**src/rtl/pipeline_ctrl.sv**
```systemverilog
// Central stall/flush controller: per-stage stall vector, timed flush pulse and a
// valid/ready redirect PC to fetch. Optional perf counters under PIPE_CTRL_PERF_EN.
module pipeline_ctrl #(
  parameter int STAGES       = 5,
  parameter int FLUSH_CYCLES = 2,
  parameter int ADDR_WIDTH   = 32
) (
  input  logic                  clk,
  input  logic                  rst,
  input  logic [STAGES-1:0]     stall_req,
  input  logic                  flush_req,
  input  logic [ADDR_WIDTH-1:0] flush_pc,
  input  logic                  redirect_ready,
  output logic [STAGES-1:0]     stall,
  output logic                  flush,
  output logic                  redirect_valid,
  output logic [ADDR_WIDTH-1:0] redirect_pc,
`ifdef PIPE_CTRL_PERF_EN
  output logic                  busy,
  output logic [31:0]           perf_stall_cycles,
  output logic [15:0]           perf_flush_count
`else
  output logic                  busy
`endif
);

  typedef enum logic [1:0] {
    ST_IDLE     = 2'd0,
    ST_FLUSH    = 2'd1,
    ST_REDIRECT = 2'd2
  } state_t;

  localparam logic [3:0] CNT_RELOAD = 4'(FLUSH_CYCLES - 1);

  state_t                  state_r;
  state_t                  state_next_s;
  logic [3:0]              cnt_r;
  logic [3:0]              cnt_next_s;
  logic [ADDR_WIDTH-1:0]   pc_r;
  logic [ADDR_WIDTH-1:0]   pc_next_s;
  logic                    flush_r;
  logic                    redirect_valid_r;
  logic                    busy_r;
  logic [STAGES-1:0]       stall_chain_s;
  logic [STAGES-1:0]       stall_s;

  // Suffix-OR: a stall in stage k freezes every stage at or below k.
  always_comb begin
    logic acc_s;
    acc_s = 1'b0;
    stall_chain_s = {STAGES{1'b0}};
    for (int i = STAGES - 1; i >= 0; i--) begin
      acc_s = acc_s | stall_req[i];
      stall_chain_s[i] = acc_s;
    end
  end

  // Stall vector: masked while flushing and while reset is held.
  always_comb begin
    if (rst || (state_r == ST_FLUSH)) begin
      stall_s = {STAGES{1'b0}};
    end else begin
      stall_s = stall_chain_s;
    end
  end

  // Next-state logic; a new flush_req preempts FLUSH and REDIRECT alike.
  always_comb begin
    state_next_s = state_r;
    cnt_next_s   = cnt_r;
    pc_next_s    = pc_r;
    case (state_r)
      ST_IDLE: begin
        if (flush_req) begin
          pc_next_s    = flush_pc;
          cnt_next_s   = CNT_RELOAD;
          state_next_s = ST_FLUSH;
        end else begin
          state_next_s = ST_IDLE;
        end
      end
      ST_FLUSH: begin
        if (flush_req) begin
          pc_next_s    = flush_pc;
          cnt_next_s   = CNT_RELOAD;
          state_next_s = ST_FLUSH;
        end else if (cnt_r == 4'd0) begin
          state_next_s = ST_REDIRECT;
        end else begin
          cnt_next_s   = cnt_r - 4'd1;
          state_next_s = ST_FLUSH;
        end
      end
      ST_REDIRECT: begin
        if (flush_req) begin
          pc_next_s    = flush_pc;
          cnt_next_s   = CNT_RELOAD;
          state_next_s = ST_FLUSH;
        end else if (redirect_valid_r && redirect_ready) begin
          state_next_s = ST_IDLE;
        end else begin
          state_next_s = ST_REDIRECT;
        end
      end
      default: begin
        state_next_s = ST_IDLE;
        cnt_next_s   = 4'd0;
        pc_next_s    = pc_r;
      end
    endcase
  end

  // State, counter, latched PC and registered outputs decoded from next state.
  always_ff @(posedge clk) begin
    if (rst) begin
      state_r          <= ST_IDLE;
      cnt_r            <= 4'd0;
      pc_r             <= {ADDR_WIDTH{1'b0}};
      flush_r          <= 1'b0;
      redirect_valid_r <= 1'b0;
      busy_r           <= 1'b0;
    end else begin
      state_r          <= state_next_s;
      cnt_r            <= cnt_next_s;
      pc_r             <= pc_next_s;
      flush_r          <= (state_next_s == ST_FLUSH);
      redirect_valid_r <= (state_next_s == ST_REDIRECT);
      busy_r           <= (state_next_s != ST_IDLE);
    end
  end

  assign stall          = stall_s;
  assign flush          = flush_r;
  assign redirect_valid = redirect_valid_r;
  assign redirect_pc    = pc_r;
  assign busy           = busy_r;

`ifdef PIPE_CTRL_PERF_EN
  logic [31:0] perf_stall_r;
  logic [15:0] perf_flush_r;

  // Free-running wrap-around event counters.
  always_ff @(posedge clk) begin
    if (rst) begin
      perf_stall_r <= 32'd0;
      perf_flush_r <= 16'd0;
    end else begin
      if (|stall_s) begin
        perf_stall_r <= perf_stall_r + 32'd1;
      end else begin
        perf_stall_r <= perf_stall_r;
      end
      if (flush_req) begin
        perf_flush_r <= perf_flush_r + 16'd1;
      end else begin
        perf_flush_r <= perf_flush_r;
      end
    end
  end

  assign perf_stall_cycles = perf_stall_r;
  assign perf_flush_count  = perf_flush_r;
`endif

endmodule

```
**config.mk**
```make
export PLATFORM = ihp-sg13g2
export DESIGN_NAME = pipeline_ctrl
export DESIGN_NICKNAME = d
export VERILOG_FILES = /design/src/rtl/pipeline_ctrl.sv
export SDC_FILE = /design/constraint.sdc
export NUM_CORES = 1
export LEC_CHECK = 0
export BUFFER_PORTS_ARGS = -buffer_cell sg13g2_buf_4
export CORE_MARGIN = 24
export CORE_UTILIZATION = 30
export DETAILED_ROUTE_END_ITERATION = 8
export MAX_ROUTING_LAYER = Metal4
export PLACE_DENSITY_LB_ADDON = 0.08
export SYNTH_ARGS = -nofsm -noshare
export SYNTH_HDL_FRONTEND = slang
export SYNTH_SLANG_ARGS = --single-unit
```
**constraint.sdc**
```tcl
create_clock -name clk -period 1.2 [get_ports clk]
set_clock_uncertainty 0.1 [all_clocks]
set_input_delay 0.24 -clock clk [delete_from_list [all_inputs] [get_ports clk]]
set_output_delay 0.24 -clock clk [all_outputs]
set_load 0.005 [all_outputs]
```
==> results.md, run 1 <==
* Status: complete, no violations
* #FFs+latches synth at 39
* Critical-path cell list: nor2b_2 > nor3_1 > buf_4
* Fmax at between 800 and 900 MHz
* Cell variety after synth at 25
* DR WL/cell at about 26 um
* Clock Sinks at 39
* Critical Path Source Type: register
* Min-Delay Path Class: in -> reg
* Vias in the first global route at 1931
* PwrDens at between 500 and 600 nW/um2
* Synth-to-Final Area Change at 44.4%
* RePlAce Congestion at approximately 0.66
* Delay-heaviest family, CP: simple AND/OR/NAND/NOR gates
* Vias at around 1800
* Share of layout cells above drive strength 1 at 0.287
* Mapped Area at 3460 um2
* Final Net Count at between 300 and 400
* Dpl cells at around 330
* Routed wire length at 8930 um
* Slowest cell on crit path: dfrbpq_2
* H-tree depth at 3
* Clk root buf: buf_4
* Max-fanout violation count at 0
* Clock Latency Late Sink at roughly 0.23 ns
* WP data arrival at 0.80 ns
* Final Hold Fails at 0
* Die width at 155 um
* CTS Buf Count at 9
* Clock-pin transition on the worst setup and hold timing paths at around 0.050 ns
* Relative slew slack at 0.925
* Sequential element share of the synthesized area at 0.552
* Top cell type by total area after synthesis: dfrbpq_1
* Synth area leaders: dfrbpq_1 (55%), a21oi_1 (9.4%), o21ai_1 (9.4%)
* YS warnings at 1
* MaxCap Viol Count at 0
* Final Setup Violations at 0
* Final Cycle Share at 0.948
* Core Area at approximately 11000 um2
* RSZ-0062 raised after global routing: no
* Worst Max-Slew Pin Slew at roughly 0.19 ns
* Die outline height at between 150 and 200 um
* Fin crit period at 1.14 ns
* Post-synth top cells: dfrbpq_1 (39), a21oi_1 (36), o21ai_1 (36)
* Routed Antenna Nets at 0
* Synth top area share at 0.552
* WP buf/inv at 1
* Total gr overflow at 0
* Syn Area/Cell at about 17 um2
* Internal reg-to-reg setup slack at ~0.19 ns
* Antenna diodes at 0
* Most frequent cell after synthesis: dfrbpq_1
* CTS tree: built
* Initial Utilization at 0.317
* Initial antenna violation count at 0
* WP data required at about 0.86 ns
* Static leakage at between 0.3 and 0.4 uW
* Initial DRC count at 80
* Max incr delay on CP at 0.20 ns
* Via-to-Cell Ratio at roughly 5.3
* Largest net degree at the start of global routing at 9
* Metal3 wire length at between 4000 and 5000 um
* Commonest register cell after synthesis: dfrbpq_1
* Drt drc at 0
* Setup Fix Bufs, Post-CTS at 0
* Gr usage total at 0.0724
* PortBufs at 80
* Synthesized instance count at 200
* Crit path kind: reg -> out
* Slew Viols, Final at 0
* Die area at 24200 um2
* Io pins at between 80 and 90
* Hold-fix buffers at CTS at 0
* # resized after CTS at 0
* Filler-free cell count of the finished design at between 300 and 400
* Setup TNS at 0 ns
* Critical path endpoint category: primary output
* Clock buffer depth at 2
* Global-route wire length before repair at around 14000 um
* Metal4 WL at 65 um
* Worst Path Max Fanout at 6
* Metal2 wire length at 4670 um
* VDD IR-drop max at between 4 and 5 mV
* Row cnt at 27
* Pre-antenna DRT Iters at 4
* Dpl hpwl at 7250 um
* Tap Cells at 0
## per-stage QoR
stage	hold slack (ns)	setup WS [ns]	utilization	total power (uW)	area, um2
floorplan	0.189	0.278	-	1980	3740
global placement	0.198	0.112	0.444	2180	4850
detailed placement	0.203	0.0910	0.444	2180	4850
CTS	0.0682	0.0339	0.457	2770	4990
global route	0.0518	0.00320	0.458	2860	5000
finish	0.0816	0.0621	0.458	2740	5000
## final cells by class
class / count / area [um2]
tie: 39 / 283
clock buffer: 9 / 131
timing repair buffer: 110 / 1380
sequential: 39 / 1910
fill: 707 / 5920
clock inverter: 1 / 5.44
multi-input combinational: 136 / 1260
inverter: 4 / 21.8
## final timing paths
kind              startpoint  depth (start not counted)         endpoint
min             flush_pc[25]                          3  redirect_pc[25]
min reg2reg  redirect_pc[17]                          2  redirect_pc[17]
max reg2reg       state_r[1]                          4  redirect_pc[13]
max               state_r[0]                          3         stall[1]
## cell usage in the layout (no fill, tap or decap), drive strengths merged
cell type / count
a21o: 1
a21oi: 36
a22oi: 2
and2: 2
and3: 1
and4: 1
buf: 119
dfrbpq: 39
inv: 5
nand2: 2
nand2b: 2
nand3: 33
nor2: 4
nor2b: 4
nor3: 8
nor4: 2
o21ai: 36
or2: 1
or3: 1
tiehi: 39
## report_power, final
part           switching, uW  internal (uW)
combinational            130            173
sequential              24.2           1830
clock                    301            278
total                    456           2280
## cells by family after synthesis
kind of cell           synth area share
DFF                               0.552
AOI/OAI and AO/OA                 0.199
and+or+nand+nor                   0.163
other                           0.00210
buffers and inverters            0.0843
## routing by layer
metal   global-route usage  up-vias  share of wire
Metal1                   -      980              -
Metal2               0.125      786           0.52
Metal3              0.0877       10           0.47
Metal4                   0        0         0.0073
Metal5                   -        -              0
## worst reg2reg max path, delay by kind of cell (launching register included)
family | cells | stage delay, ns
buffers and inverters | 1 | 0.22
AOI/OAI and AO/OA | 2 | 0.18
DFF | 1 | 0.21
and+or+nand+nor | 1 | 0.17
## state kept, by name (all words and copies together), names as in the netlist
name         flops
state_r          2
redirect_pc     32
busy             1
cnt_r            4
No activity file was read; power rests on OpenSTA's default activity.
==> run 2, diff against run 1 <==
--- a/config.mk
+++ b/config.mk
@@ -8,7 +8,9 @@
 export BUFFER_PORTS_ARGS = -buffer_cell sg13g2_buf_4
 export CORE_MARGIN = 24
 export CORE_UTILIZATION = 30
+export CTS_CLUSTER_SIZE = 5
 export DETAILED_ROUTE_END_ITERATION = 8
+export HOLD_SLACK_MARGIN = 0.1
 export MAX_ROUTING_LAYER = Metal4
 export PLACE_DENSITY_LB_ADDON = 0.08
 export SYNTH_ARGS = -nofsm -noshare
==> results.md, run 2 (synthesized netlist as in run 1, its figures left out) <==
* PwrDens at 506 nW/um2 (-7.5%)
* Fin crit period at 1.14 ns (+0.00251 ns)
* Final Net Count at 413 (+8.7%)
* RePlAce Congestion at 0.659 (unchanged)
* Vias at 1920 (+8.1%)
* Total gr overflow at 0 (unchanged)
* Final Cycle Share at 0.950 (+0.00209)
* Fmax at 877 MHz (-0.22%)
* H-tree depth at 3 (unchanged)
* Die width at 155 um (unchanged)
* Static leakage at 0.375 uW (-5.3%)
* Row cnt at 27 (unchanged)
* CTS Buf Count at 9 (unchanged)
* Multi-input logic area at 1260 um2 (unchanged)
* Final Setup Violations at 0 (unchanged)
* Routed Antenna Nets at 0 (unchanged)
* Via-to-Cell Ratio at 5.18 (-1.5%)
* Final Hold Fails at 0 (unchanged)
* RSZ-0062 raised after global routing: no
* Worst Path Max Fanout at 6 (unchanged)
* Worst Max-Slew Pin Slew at 0.188 ns (-0.000108 ns)
* Slew Viols, Final at 0 (unchanged)
* Global-route wire length before repair at 14300 um (+4.6%)
* Initial antenna violation count at 0 (unchanged)
* Drt drc at 0 (unchanged)
* Min-Delay Path Class: in -> reg
* Relative slew slack at 0.925 (about the same)
* PnR worst setup slack at 0.0596 ns (-0.00251 ns)
* Die outline height at 155 um (unchanged)
* Clock Sinks at 39 (unchanged)
* Die area at 24200 um2 (unchanged)
* Core Area at 10900 um2 (unchanged)
* Routed wire length at 9230 um (+3.3%)
* Worst slack at placement at 0.0910 ns (unchanged)
* WP data arrival at 0.80 ns (about the same)
* Largest net degree at the start of global routing at 9 (unchanged)
* Most frequent cells in the layout: buf_4 (89), tiehi (39), dfrbpq_1 (37), o21ai_1 (36), a21oi_1 (36)
* MaxCap Viol Count at 0 (unchanged)
* FF/Latch Area at 1910 um2 (unchanged)
* VDD IR-drop max at 5.10 mV (+17%)
* Tap Cells at 0 (unchanged)
* Antenna diodes at 0 (unchanged)
* WP data required at 0.86 ns (about the same)
* Clk root buf: buf_4
* Critical Path Source Type: register
* DR WL/cell at 24.9 um (-5.9%)
* Largest register FFs at 32 (unchanged)
* Max-fanout violation count at 0 (unchanged)
* Initial Utilization at 0.317 (unchanged)
* Synth-to-Final Area Change at 59.9%
* Clock Latency Late Sink at 0.23 ns (about the same)
* CTS tree: built
* Clock-pin transition on the worst setup and hold timing paths at 0.05 ns (about the same)
* Vias in the first global route at 2099 (+8.7%)
* Setup TNS at 0 ns (unchanged)
* Status: complete, no violations
* Io pins at 81 (unchanged)
* Setup Fix Bufs, Post-CTS at 0 (unchanged)
* Share of layout cells above drive strength 1 at 0.261 (-0.0255)
* PortBufs at 80 (unchanged)
* Dpl hpwl at 7250 um (unchanged)
* Critical path endpoint category: primary output
* Clock buffer depth at 2 (unchanged)
* Pre-antenna DRT Iters at 4 (unchanged)
* Initial DRC count at 95 (+19%)
* Crit path kind: reg -> out
* Fillers at 665 (-5.9%)
* Gr usage total at 0.0748 (+0.00241)
* Most common cell after layout, fill and taps aside: buf_4
-- run 2: through the flow --
step / hold slack, ns / cells / power (uW) / utilization / area [um2]
3_5_place_dp: 0.203 / 328 / 2180 / 0.444 / 4850
3_3_place_gp: 0.198 / 328 / 2180 / 0.444 / 4850
5_1_grt: 0.152 / 371 / 2920 / 0.507 / 5540
4_1_cts: 0.145 / 371 / 2840 / 0.506 / 5530
2_1_floorplan: 0.189 / 238 / 1980 / - / 3740
6_report: 0.150 / 371 / 2800 / 0.507 / 5540
-- run 2: layer usage --
metal   routed length [um]  track usage  vias up
Metal1                   -            -     1047
Metal2                4940        0.131      858
Metal3                4230       0.0894       15
Metal4                  64            0        0
Metal5                   0            -        -
-- run 2: final timing paths --
| kind | startpoint | endpoint | slack, ns | cells after the start |
|---|---|---|---|---|
| max | state_r[0] | stall[1] | 0.06 | 3 |
| min | redirect_ready | state_r[1] | 0.15 | 4 |
| max reg2reg | state_r[1] | redirect_pc[13] | 0.19 | 4 |
| min reg2reg | redirect_pc[17] | redirect_pc[17] | 0.21 | 2 |
-- run 2: cell type report --
type	instances	share of cell area
timing repair buffer	143	0.347
sequential	39	0.346
multi-input combinational	136	0.228
tie	39	0.0511
clock buffer	9	0.0236
inverter	4	0.00393
clock inverter	1	0.000983
-- run 2: critical path: stages (launching register included) --
cell	delay, ns
dfrbpq_2	0.20
nor2b_2	0.12
nor3_1	0.13
buf_4	0.12
-- run 2: power breakdown --
group	total (uW)	internal, uW	switching, uW
clock network	578	277	300
logic	372	230	142
registers	1850	1830	24.4
total	2800	2340	466
-- run 2: timing repair --
item                                    CTS  global route
endpoints found under the hold margin    33             0
endpoints found under the setup margin    0             5
hold buffers                             33             0
resized for setup                         0             3
==> run 3, diff against run 2 <==
--- a/config.mk
+++ b/config.mk
@@ -6,6 +6,8 @@
 export NUM_CORES = 1
 export LEC_CHECK = 0
 export BUFFER_PORTS_ARGS = -buffer_cell sg13g2_buf_4
+export CELL_PAD_IN_SITES_DETAIL_PLACEMENT = 1
+export CELL_PAD_IN_SITES_GLOBAL_PLACEMENT = 2
 export CORE_MARGIN = 24
 export CORE_UTILIZATION = 30
 export CTS_CLUSTER_SIZE = 5
@@ -13,6 +15,7 @@
 export HOLD_SLACK_MARGIN = 0.1
 export MAX_ROUTING_LAYER = Metal4
 export PLACE_DENSITY_LB_ADDON = 0.08
+export SETUP_SLACK_MARGIN = 0.15
 export SYNTH_ARGS = -nofsm -noshare
 export SYNTH_HDL_FRONTEND = slang
 export SYNTH_SLANG_ARGS = --single-unit
==> results.md, run 3 (synthesized netlist as in run 1, its figures left out) <==
* Status: complete, no violations
* Most common cell after layout, fill and taps aside: buf_4
* Fillers at 748 (+12%)
* Row cnt at 27 (unchanged)
* WP buf/inv at 1 (unchanged)
* Pre-antenna DRT Iters at 4 (unchanged)
* Gr usage total at 0.0809 (+0.00615)
* Die area at 24200 um2 (unchanged)
* Fin crit period at 1.10 ns (-0.0358 ns)
* Relative slew slack at 0.923 (-0.00182)
* WP data arrival at 0.76 ns (-0.04 ns)
* H-tree depth at 3 (unchanged)
* Largest register FFs at 32 (unchanged)
* Final Hold Fails at 0 (unchanged)
* Max incr delay on CP at 0.19 ns (about the same)
* Vias at 1905 (-0.78%)
* Static leakage at 0.342 uW (-8.9%)
* Final Net Count at 414 (+0.24%)
* Dpl hpwl at 7650 um (+5.5%)
* MaxCap Viol Count at 0 (unchanged)
* Delay-heaviest family, CP: simple AND/OR/NAND/NOR gates
* Initial antenna violation count at 0 (unchanged)
* Clock buffer depth at 2 (unchanged)
* Initial DRC count at 65 (-32%)
* Share of layout cells above drive strength 1 at 0.301 (+0.0396)
* Critical path endpoint category: primary output
* Io pins at 81 (unchanged)
* PortBufs at 80 (unchanged)
* Synth-to-Final Area Change at 62.6%
* Routed wire length at 9890 um (+7.2%)
* WP data required at 0.86 ns (about the same)
* Overall power at 2820 uW (+0.55%)
* Global-route wire length before repair at 15400 um (+8.0%)
* Hold Path Depth at 4 (unchanged)
* Initial Utilization at 0.317 (unchanged)
* CTS tree: built
* CTS Buf Count at 9 (unchanged)
* Core Area at 10900 um2 (unchanged)
* Worst Path Max Fanout at 6 (unchanged)
* Setup TNS at 0 ns (unchanged)
* Antenna diodes at 0 (unchanged)
* Final Cycle Share at 0.921 (-0.0298)
* Via-to-Cell Ratio at 5.12 (-1.0%)
* Critical path depth at 3 (unchanged)
* Core Util, Final at 0.516 (+0.00847)
* Fmax at 905 MHz (+3.2%)
* Clock-pin transition on the worst setup and hold timing paths at 0.04 ns (about the same)
* RSZ-0062 raised after global routing: yes
* Critical Path Source Type: register
* Multi-input logic area at 1300 um2 (+2.9%)
* Critical-path cell list: nor2b_2 > nor3_2 > buf_4
* VDD IR-drop max at 4.05 mV (-20%)
* RePlAce Congestion at 0.647 (-1.8%)
* DR WL/cell at 26.6 um (+6.9%)
* Final Setup Violations at 0 (unchanged)
* Clock Latency Late Sink at 0.23 ns (about the same)
* Clk root buf: buf_4
* Routed Antenna Nets at 0 (unchanged)
* Total gr overflow at 0 (unchanged)
* Max-fanout violation count at 0 (unchanged)
* Slowest cell on crit path: dfrbpq_2
* Vias in the first global route at 2246 (+7.0%)
* Tap Cells at 0 (unchanged)
* Die width at 155 um (unchanged)
* Min-Delay Path Class: in -> reg
* Worst Max-Slew Pin Slew at 0.192 ns (+0.00457 ns)
* Die outline height at 155 um (unchanged)
* PwrDens at 500 nW/um2 (-1.1%)
* Crit path kind: reg -> out
* Drt drc at 0 (unchanged)
* Most frequent cells in the layout: buf_4 (91), tiehi (39), dfrbpq_1 (37), o21ai_1 (36), a21oi_1 (36)
* Register-to-Register Path Depth at 5 (+1)
* Largest net degree at the start of global routing at 9 (unchanged)
* FF/Latch Area at 1910 um2 (unchanged)
* Slew Viols, Final at 0 (unchanged)
* Clock Sinks at 39 (unchanged)
-- run 3: cell count changes in the layout (fill, tap and decap cells not counted), sizes merged --
cell / before / now
buf: 119 / 121
dlygate4sd3: 33 / 32
-- run 3: timing repair --
item	in CTS	in global routing
hold endpoints to repair	32	0
setup endpoints to repair	15	39
cloned	0	0
pin swaps	3	2
hold buffers	32	0
resized for setup	9	5
setup buffers	2	0
-- run 3: tightest hold or removal path, cell delays in order --
cell	delay (ns)
buf_4	0.06
nor2b_1	0.04
a22oi_1	0.07
nor2_1	0.04
-- run 3: final timing paths --
| check | endpoint | slack [ns] | from |
|---|---|---|---|
| max | stall[1] | 0.1 | state_r[0] |
| min | state_r[1] | 0.16 | redirect_ready |
| max reg2reg | redirect_pc[4] | 0.12 | state_r[0] |
| min reg2reg | redirect_pc[9] | 0.21 | redirect_pc[9] |
-- run 3: cell type report --
| type | count | area share |
|---|---|---|
| sequential | 39 | 0.340 |
| inverter | 4 | 0.00387 |
| tie | 39 | 0.0503 |
| clock buffer | 9 | 0.0232 |
| clock inverter | 1 | 0.000966 |
| timing repair buffer | 144 | 0.351 |
| multi-input combinational | 136 | 0.230 |
-- run 3: per-layer routing --
| metal | track usage | part of all wire | vias to the layer above | wire length [um] |
|---|---|---|---|---|
| Metal3 | 0.0883 | 0.41 | 8 | 4040 |
| Metal4 | 0 | 0.0037 | 0 | 37 |
| Metal2 | 0.152 | 0.59 | 846 | 5820 |
| Metal5 | - | 0 | - | 0 |
| Metal1 | - | - | 1051 | - |
-- run 3: power breakdown --
| part | switching (uW) | internal [uW] |
|---|---|---|
| clock | 300 | 277 |
| combinational | 151 | 237 |
| sequential | 23.5 | 1830 |
-- run 3: per-stage QoR --
step	setup slack (ns)	hold slack (ns)	cell area (um2)	std cells
CTS	0.0738	0.147	5610	372
detailed placement	0.0817	0.206	4880	328
global route	0.0200	0.151	5630	372
finish	0.0954	0.158	5630	372
floorplan	0.278	0.189	3740	238
global placement	0.115	0.197	4880	328
